==> src/rtl/lfsr_arbiter.sv <==
// Two-way round-robin arbiter and sequencer for the shared 4-bit LFSR.
// Grants a requester, seeds the LFSR, and packs len serial bits into a word.
module lfsr_arbiter #(
  parameter int WIDTH = 8,
  parameter int LW    = 4
) (
  input  logic             i_clk,
  input  logic             i_rst,
  input  logic [1:0]       i_req,
  input  logic [3:0]       i_seed0,
  input  logic [3:0]       i_seed1,
  input  logic [LW-1:0]    i_len0,
  input  logic [LW-1:0]    i_len1,
  input  logic             i_lfsr_q,
  output logic             o_lfsr_load,
  output logic [3:0]       o_lfsr_seed,
  output logic [1:0]       o_gnt,
  output logic             o_busy,
  output logic [1:0]       o_done,
  output logic [WIDTH-1:0] o_data
);

  typedef enum logic [1:0] {S_IDLE, S_LOAD, S_RUN, S_DONE} state_t;

  localparam logic [LW-1:0] LP_WIDTH = LW'(WIDTH);

  state_t          r_state;
  logic            r_prio;
  logic [LW-1:0]   r_len;
  logic [LW-1:0]   r_cnt;
  logic [WIDTH-2:0] r_cap;

  logic            w_pick;
  logic [3:0]      w_seed_raw;
  logic [3:0]      w_seed;
  logic [LW-1:0]   w_len_raw;
  logic [LW-1:0]   w_len;
  logic [WIDTH-1:0] w_cap_next;

  // Contention goes to the pointer; a lone requester wins outright.
  assign w_pick     = (i_req == 2'b11) ? r_prio : i_req[1];
  assign w_seed_raw = w_pick ? i_seed1 : i_seed0;
  assign w_len_raw  = w_pick ? i_len1 : i_len0;
  assign w_seed     = (w_seed_raw == 4'b0000) ? 4'b0001 : w_seed_raw;
  assign w_len      = ((w_len_raw == '0) || (w_len_raw > LP_WIDTH)) ? LP_WIDTH : w_len_raw;
  assign w_cap_next = {r_cap, i_lfsr_q};

  always_ff @(posedge i_clk or posedge i_rst) begin
    if (i_rst) begin
      r_state     <= S_IDLE;
      r_prio      <= 1'b0;
      r_len       <= '0;
      r_cnt       <= '0;
      r_cap       <= '0;
      o_lfsr_load <= 1'b0;
      o_lfsr_seed <= 4'b0000;
      o_gnt       <= 2'b00;
      o_busy      <= 1'b0;
      o_done      <= 2'b00;
      o_data      <= '0;
    end else begin
      o_done <= 2'b00;
      case (r_state)
        S_IDLE: begin
          if (|i_req) begin
            o_gnt       <= w_pick ? 2'b10 : 2'b01;
            r_prio      <= ~w_pick;
            r_len       <= w_len;
            o_lfsr_seed <= w_seed;
            o_lfsr_load <= 1'b1;
            o_busy      <= 1'b1;
            r_state     <= S_LOAD;
          end
        end
        S_LOAD: begin
          o_lfsr_load <= 1'b0;
          o_lfsr_seed <= 4'b0000;
          r_cnt       <= '0;
          r_cap       <= '0;
          r_state     <= S_RUN;
        end
        S_RUN: begin
          // Capture starts cleared, so bits above len-1 stay zero.
          r_cap <= w_cap_next[WIDTH-2:0];
          r_cnt <= r_cnt + LW'(1);
          if (r_cnt == r_len - LW'(1)) begin
            o_data  <= w_cap_next;
            o_done  <= o_gnt;
            r_state <= S_DONE;
          end
        end
        S_DONE: begin
          o_gnt   <= 2'b00;
          o_busy  <= 1'b0;
          r_state <= S_IDLE;
        end
        default: r_state <= S_IDLE;
      endcase
    end
  end

endmodule

==> config.mk <==
export PLATFORM = ihp-sg13g2
export DESIGN_NAME = lfsr_arbiter
export DESIGN_NICKNAME = d
export VERILOG_FILES = /design/src/rtl/lfsr_arbiter.sv
export SDC_FILE = /design/constraint.sdc
export NUM_CORES = 1
export LEC_CHECK = 0
export BUFFER_PORTS_ARGS = -buffer_cell sg13g2_buf_2
export CAP_MARGIN = 20
export CORE_AREA = 25 25 106 109
export DETAILED_ROUTE_END_ITERATION = 6
export DIE_AREA = 0 0 131 134
export GPL_ROUTABILITY_DRIVEN = 0
export GPL_TIMING_DRIVEN = 1
export PLACE_DENSITY = 0.73
export SLEW_MARGIN = 15
export SYNTH_ARGS = -nofsm -noshare
export SYNTH_HDL_FRONTEND = slang
export SYNTH_SLANG_ARGS = --single-unit
==> constraint.sdc <==
create_clock -name i_clk -period 1.3 [get_ports i_clk]
set_input_delay 0.26 -clock i_clk [delete_from_list [all_inputs] [get_ports i_clk]]
set_output_delay 0.26 -clock i_clk [all_outputs]
set_load 0.1 [all_outputs]
==> results of run 1 <==
[timing repair]
action	in CTS	in global routing
resized for setup	0	1
setup buffers	0	0
endpoints found under the setup margin	0	4
endpoints found under the hold margin	0	0
[state kept, by name, summed over array words and instances, names as in the netlist]
name         count
o_data           8
r_cap            7
o_lfsr_seed      4
r_cnt            4
r_len            4
o_done           2
o_gnt            2
r_state          2
o_busy           1
o_lfsr_load      1
r_prio           1
[per-stage QoR]
| step | utilization, % | worst slack (ns) | area (um2) |
|---|---|---|---|
| 6_report | 58.5 | 0.158 | 3720 |
| 5_1_grt | 58.5 | 0.0454 | 3720 |
| 4_1_cts | 58.5 | 0.103 | 3720 |
| 3_5_place_dp | 56.1 | 0.0831 | 3570 |
| 3_3_place_gp | 56.1 | 0.130 | 3570 |
| 2_1_floorplan | - | 0.207 | 3140 |
[cells in the mapped netlist]
| cell | number | area [um2] |
|---|---|---|
| and2_1 | 5 | 45.4 |
| buf_4 | 1 | 14.5 |
| nor2_1 | 10 | 72.6 |
| xnor2_1 | 2 | 29.0 |
| nand3_1 | 5 | 45.4 |
| a21o_1 | 6 | 76.2 |
| or3_1 | 1 | 12.7 |
| nand2_1 | 7 | 50.8 |
| inv_1 | 16 | 87.1 |
| buf_1 | 5 | 36.3 |
| nand2b_1 | 7 | 63.5 |
| nor3_1 | 7 | 63.5 |
| o21ai_1 | 12 | 109 |
| mux2_1 | 17 | 308 |
| nor2b_1 | 7 | 63.5 |
| dfrbpq_1 | 36 | 1760 |
| nand4_1 | 2 | 21.8 |
| a22oi_1 | 10 | 108 |
| xor2_1 | 1 | 14.5 |
| a21oi_1 | 6 | 54.4 |
| nor4_1 | 2 | 21.8 |
| or2_1 | 3 | 27.2 |
| nand3b_1 | 4 | 50.8 |
[logic make-up after synthesis]
family / after synthesis / share of synthesized area (%)
buf+inv: 22 / 4.39
mux: 17 / 9.82
xor+xnor: 3 / 1.39
flops: 36 / 56.2
simple gates: 60 / 17.2
compound gates: 34 / 11.1
[area by class of cell]
cell class	instances	area, um2
flip-flops and latches	36	1760
inverters	16	87.1
fillers	336	2640
multi-input cells	114	1240
clock buffers	9	131
clock inverters	4	21.8
repair buffers	54	483
[per-layer routing]
| metal | wire (um) | part of all wire [%] | GRT usage [%] |
|---|---|---|---|
| Metal2 | 2660 | 50 | 10.8 |
| Metal3 | 2600 | 49 | 7.49 |
| Metal4 | 50 | 0.94 | 0 |
| Metal5 | 0 | 0 | 0 |
[worst paths after layout]
kind	slack, ns	depth (start not counted)	from	to
min	0.24	2	i_lfsr_q	o_data[0]
max	0.16	6	r_cnt[3]	o_data[2]
min in group asynchronous	0.37	2	i_rst	r_len[1]
max in group asynchronous	0.64	4	i_rst	o_done[0]
min reg2reg	0.28	2	o_lfsr_seed[0]	o_lfsr_seed[0]
max reg2reg	0.16	6	r_cnt[3]	o_data[2]
[power groups by stage]
stage	sequential [W]	combinational [W]	clock (W)
after floorplan	0.00316	0.000788	0
after global placement	0.00242	0.00194	0
after detailed placement	0.00243	0.00195	0
after CTS	0.00241	0.00196	0.000528
after global routing	0.00246	0.00209	0.000576
final	0.00241	0.00194	0.000515
[worst max-delay path, stage by stage, from the launching register on]
cell and delay, ns:
dfrbpq_1 0.20, xnor2_1 0.13, nor4_1 0.16, nand3b_1 0.11, nand3_1 0.11, buf_2 0.16
mux2_1 0.15
==> flow_summary.toml, run 1 <==
[run_status]
status = "complete, no violations"

[floorplanning]
row_count = 21
num_io_pins = 39
die_area_um2 = 17600
die_y_um = 134
core_um2 = 6360
initial_utilization_pct = 49.4
die_width_um = 131
nWellTaps = 0

[route]
num_vias = 1336
drt_wl_total_um = 5310
vias_per_cell = 5.73
drtIter0Drc = 68
final_antenna_net_count = 0
remaining_drc_errors = 0
wire_per_inst_um = 22.8
drt-pass1-iter-count = 4

[cells_and_area]
mostFrequentLayoutCells = "41 x buf_2, 36 x dfrbpq_1, 20 x inv_1, 17 x mux2_1"
finish.net_count = 252
area_growth_pct = 18.6
final_common_cell = "buf_2"
instances_no_fill = 233
drive_above_1_share_pct = 21.9
diodes = 0

[grt]
grt_start_max_net_pins = 9
grt_pass1_wl_um = 8660
antenna_found_initial = 0
grt_pass1_vias = 1455
grt-ovfl-total = 0
grt_usage_pct = 4.47

[synth]
synth.distinct_cells = 23
ys_seq_elements = 36
synth.cell_area_um2 = 3140
synth-seq-area-share_pct = 56.2
synth_cells = 172
syn-num-nets = 193
syn-mean-instance-area_um2 = 18.3
ys_warn_count = 1

[power_and_ir_drop]
vdd_drop_max_mv = 12.5
power_density_nw_per_um2 = 1300
p_leak_nw = 187
p_seq_share_pct = 49.5
switching_power_w = 0.00180
total_power_w = 0.00486
power.internal_w = 0.00306
netSwitchingFraction_pct = 37.0
share_comb_of_total_power_pct = 39.9
clkPwrFrac_pct = 10.6

[clock_network]
hold_buffers = 0
clk_pin_slew_ns = 0.04
cts.sink_count = 36
h-tree-depth = 3
cts_buffers = 9
clockBufferDepth = 2
cts_root_buf = "buf_4"
clk_latency_ns = 0.22
cts_tree = "done"

[sta]
setup_viol = 0
min_period_ns = 1.14
finalHoldViolations = 0
slew_headroom_pct = 88.5
holdWs_ns = 0.235
drv_fanout = 0
period_share_pct = 87.8
final_max_slew_viol_count = 0
rsz0062_at_grt = "false"
finalClockSkew_ns = 0.00303
fin_setup_tns_ns = 0
tightestPinTransition_ns = 0.289
clock.fmax_mhz = 876

[setup_path]
cp-end-kind = "flop"
crit_type = "reg2reg"
arrival_ns = 1.25
start_kind = "flop"
crit_required_ns = 1.41
path_max_fanout = 6

[placement]
io_buffer_count = 38
hpwlAfterDp_um = 4170
dpl.cell_count = 220

[flow_run]
cap_violations = 0

[min_path]
hold_class = "in2reg"
Note: power is estimated with default switching activity, not from simulation.
==> run 2: changes to the inputs <==
Settings changed: PLACE_DENSITY 0.73 to 0.69.
==> flow_summary.toml, run 2 (synthesis results as in run 1) <==
[power_and_ir_drop]
vdd_drop_max_mv = 10.3
power_density_nw_per_um2 = 1320
p_leak_nw = 186

[route]
drt-pass1-iter-count = 4
num_vias = 1381
remaining_drc_errors = 0
wl_metal4_um = 80
drtIter0Drc = 100
drt-metal2-wl_um = 2960
drt_wl_total_um = 5600
final_antenna_net_count = 0
wire_per_inst_um = 24.1
vias_per_cell = 5.95
dr_wl_metal3_um = 2560

[setup_path]
cp-end-kind = "flop"
crit_required_ns = 1.40
path_max_fanout = 8
arrival_ns = 1.26
start_kind = "flop"
crit_type = "reg2reg"

[sta]
slew_headroom_pct = 88.9
finalHoldViolations = 0
period_share_pct = 89.0
min_period_ns = 1.16
setup_viol = 0
fin_ws_ns = 0.143
drv_fanout = 0
rsz0062_at_grt = "false"
fin_setup_tns_ns = 0
final_max_slew_viol_count = 0
clock.fmax_mhz = 865
finalClockSkew_ns = 0.00292
tightestPinTransition_ns = 0.279

[clock_network]
clk_latency_ns = 0.22
hold_buffers = 0
clk_pin_slew_ns = 0.04
cts_setup_buffers = 0
clockBufferDepth = 2
cts_tree = "done"
cts_buffers = 9
cts_resized = 0
h-tree-depth = 3
cts_root_buf = "buf_4"
cts.sink_count = 36

[floorplanning]
die_area_um2 = 17600
row_count = 21
die_width_um = 131
die_y_um = 134
num_io_pins = 39
initial_utilization_pct = 49.4
core_um2 = 6360
nWellTaps = 0

[placement]
dpl.cell_count = 219
hpwlAfterDp_um = 4500
dp_slack_ns = 0.108
io_buffer_count = 38

[cells_and_area]
top_regs = "o_data (8), r_cap (7)"
area_growth_pct = 17.8
largest_reg_flops = 8
n_fill_cell = 348
instances_no_fill = 232
final_common_cell = "buf_2"
drive_above_1_share_pct = 21.1
regMostFlops = "o_data"
finish.net_count = 251
mostFrequentLayoutCells = "40 x buf_2, 36 x dfrbpq_1, 20 x inv_1, 17 x mux2_1, 13 x buf_1"
diodes = 0
final_core_util_pct = 58.1

[grt]
grt_usage_pct = 4.67
grt-ovfl-total = 0
antenna_found_initial = 0
grt_pass1_vias = 1396
grt_pass1_wl_um = 9000
grt_start_max_net_pins = 9

[flow_run]
cap_violations = 0

[min_path]
hold_class = "in2reg"

[run_status]
status = "complete, no violations"
## run 2: routing by layer
metal | part of all wire [%] | global-route usage (%)
Metal5 | 0 | 0
Metal4 | 1.4 | 0
Metal3 | 46 | 7.06
Metal2 | 53 | 12.3
## run 2: path summary, 6_finish.rpt
path,from,to,slack (ns),depth (start not counted)
worst max-delay path,r_cnt[3],o_data[6],0.14,6
worst min-delay path,i_lfsr_q,o_data[0],0.24,2
worst max register to register,r_cnt[3],o_data[6],0.14,6
worst min register to register,o_lfsr_seed[0],o_lfsr_seed[0],0.30,2
max in group asynchronous,i_rst,r_cnt[1],0.64,3
min in group asynchronous,i_rst,r_len[3],0.38,2
## run 2: worst max-delay path: stages, from the launching register on
cell and delay, ns:
dfrbpq_1 0.21, xnor2_1 0.14, nor4_1 0.15, nand3b_1 0.11, nand3_1 0.11, buf_2 0.17, mux2_1 0.16
## run 2: power breakdown
group | switching (W) | internal, W
Combinational | 0.00133 | 0.000616
Clock | 0.000243 | 0.000262
Sequential | 0.000244 | 0.00218
## run 2: area by class of cell
cell class                      count  area, um2  share of cell area (%)
Clock buffer                        9        131                    3.53
Clock inverter                      4       21.8                   0.589
Inverter                           16       87.1                    2.35
Multi-Input combinational cell    114       1240                    33.5
Timing Repair Buffer               53        457                    12.4
Sequential cell                    36       1760                    47.7
## run 2: through the flow
stage	hold slack (ns)	cell area, um2	power, W
6_report	0.243	3700	0.00487
5_1_grt	0.229	3700	0.00514
4_1_cts	0.234	3700	0.00491
3_5_place_dp	0.293	3550	0.00441
3_3_place_gp	0.278	3550	0.00434
2_1_floorplan	0.278	3140	0.00395
==> run 3: changes to the inputs <==
Clock period 1.3 ns to 1.12 ns, I/O delays scaled along.
==> flow_summary.toml, run 3 (synthesis results as in run 1) <==
[cells_and_area]
final_common_cell = "buf_2"
largest_reg_flops = 8
mostFrequentLayoutCells = "38 x buf_2, 32 x dfrbpq_1, 20 x inv_1, 20 x buf_1, 17 x mux2_1"
area_growth_pct = 20.9
top_regs = "o_data (8), r_cap (7)"
final_area_um2 = 3800
regMostFlops = "o_data"
drive_above_1_share_pct = 22.6
diodes = 0
finish.net_count = 258

[setup_path]
path_max_fanout = 8
cp_num_buf_inv = 1
critPathMaxStageDelay_ns = 0.21
crit_family = "simple AND/OR/NAND/NOR gates"
slowest_stage = "dfrbpq_2"
start_kind = "flop"
crit_type = "reg2reg"
cp-end-kind = "flop"
arrival_ns = 1.21
crit_required_ns = 1.23
critical_path.cell_chain = "xnor2_1 -> nand4_1 -> nand3b_1 -> nand3_1 -> buf_8 -> mux2_1"

[sta]
min_period_ns = 1.10
period_share_pct = 98.6
finalClockSkew_ns = 0.00359
slew_headroom_pct = 88.6
drv_fanout = 0
clock.fmax_mhz = 905
final_max_slew_viol_count = 0
rsz0062_at_grt = "true"
setup_viol = 0
tightestPinTransition_ns = 0.286
finalHoldViolations = 0

[placement]
hpwlAfterDp_um = 4710
io_buffer_count = 38
place_area_um2 = 3610

[power_and_ir_drop]
total_power_w = 0.00579
share_comb_of_total_power_pct = 40.6
vdd_drop_max_mv = 10.2
power_density_nw_per_um2 = 1520
power.internal_w = 0.00360
p_leak_nw = 181
switching_power_w = 0.00219
netSwitchingFraction_pct = 37.8
clkPwrFrac_pct = 10.6
p_seq_share_pct = 48.8

[floorplanning]
die_y_um = 134
core_um2 = 6360
nWellTaps = 0
num_io_pins = 39
die_area_um2 = 17600
initial_utilization_pct = 49.4
die_width_um = 131
row_count = 21

[grt]
top_usage_layer = "Metal2"
grt_start_max_net_pins = 9
grt_usage_pct = 4.86
antenna_found_initial = 0
use_metal3_pct = 7.32
use_metal2_pct = 12.8
grt_pass1_wl_um = 9450
metal4_usage_pct = 0
grt-ovfl-total = 0
grt_pass1_vias = 1455

[route]
drt_wl_total_um = 5980
wl_metal4_um = 84
final_antenna_net_count = 0
drt-metal2-wl_um = 3200
drt-pass1-iter-count = 4
vias_per_cell = 6.09
remaining_drc_errors = 0
wire_per_inst_um = 25.0
drtIter0Drc = 120
dr_wl_metal3_um = 2700
num_vias = 1456

[clock_network]
cts_tree = "done"
clockBufferDepth = 2
h-tree-depth = 3
cts.sink_count = 36
cts_root_buf = "buf_4"
clk_latency_ns = 0.23
clk_pin_slew_ns = 0.04
hold_buffers = 0
cts_buffers = 9

[flow_run]
cap_violations = 0

[run_status]
status = "complete, no violations"

[min_path]
hold_class = "in2reg"
[run 3: changes by cell type in the layout (fill, tap and decap cells not counted), sizes merged]
cell and change:
buf +7
[run 3: per-layer routing]
layer / up-vias / share of wire [%]
Metal1: 753 / -
Metal2: 676 / 53
Metal3: 27 / 45
Metal4: 0 / 1.4
Metal5: - / 0
[run 3: cell type report]
cell class | instances | area [um2]
multi-input combinational | 114 | 1250
fill | 338 | 2570
clock buffer | 9 | 131
timing repair buffer | 60 | 537
sequential | 36 | 1770
clock inverter | 4 | 21.8
inverter | 16 | 87.1
[run 3: worst paths after layout]
path | start | to | slack (ns) | cells past startpoint
max | r_cnt[3] | o_data[0] | 0.02 | 6
min | i_lfsr_q | o_data[0] | 0.21 | 2
max reg2reg | r_cnt[3] | o_data[0] | 0.02 | 6
min reg2reg | o_gnt[1] | o_done[1] | 0.30 | 2
max in group asynchronous | i_rst | o_gnt[1] | 0.52 | 4
min in group asynchronous | i_rst | r_len[1] | 0.26 | 2
[run 3: what timing repair did]
item,in CTS,in global routing
endpoints found under the setup margin,0,8
gates resized for setup,0,6
setup buffers,0,1
[run 3: worst reg2reg max path: cells and delay by family, from the launching register on]
family	cells	stage delay (ns)
flops	1	0.21
mux	1	0.13
simple gates	3	0.37
buf+inv	1	0.13
xor+xnor	1	0.15
[run 3: power groups by stage]
stage | combinational [W] | clock, W | sequential [W]
after floorplan | 0.000915 | 0 | 0.00367
after global placement | 0.00226 | 0 | 0.00281
after CTS | 0.00234 | 0.000625 | 0.00282
after detailed placement | 0.00233 | 0 | 0.00284
after global routing | 0.00252 | 0.000685 | 0.00289
final | 0.00235 | 0.000613 | 0.00283
[run 3: stage by stage]
step           worst slack, ns  hold slack (ns)  cells  util (%)  TNS, ns
6_report                0.0152            0.207    239      59.7        0
3_5_place_dp           0.00547            0.298    225      56.7        0
3_3_place_gp            0.0577            0.278    225      56.7        0
5_1_grt                -0.0539            0.193    239      59.7   -0.338
2_1_floorplan           0.0629            0.278    172         -        0
4_1_cts                 0.0253            0.203    238      59.1        0
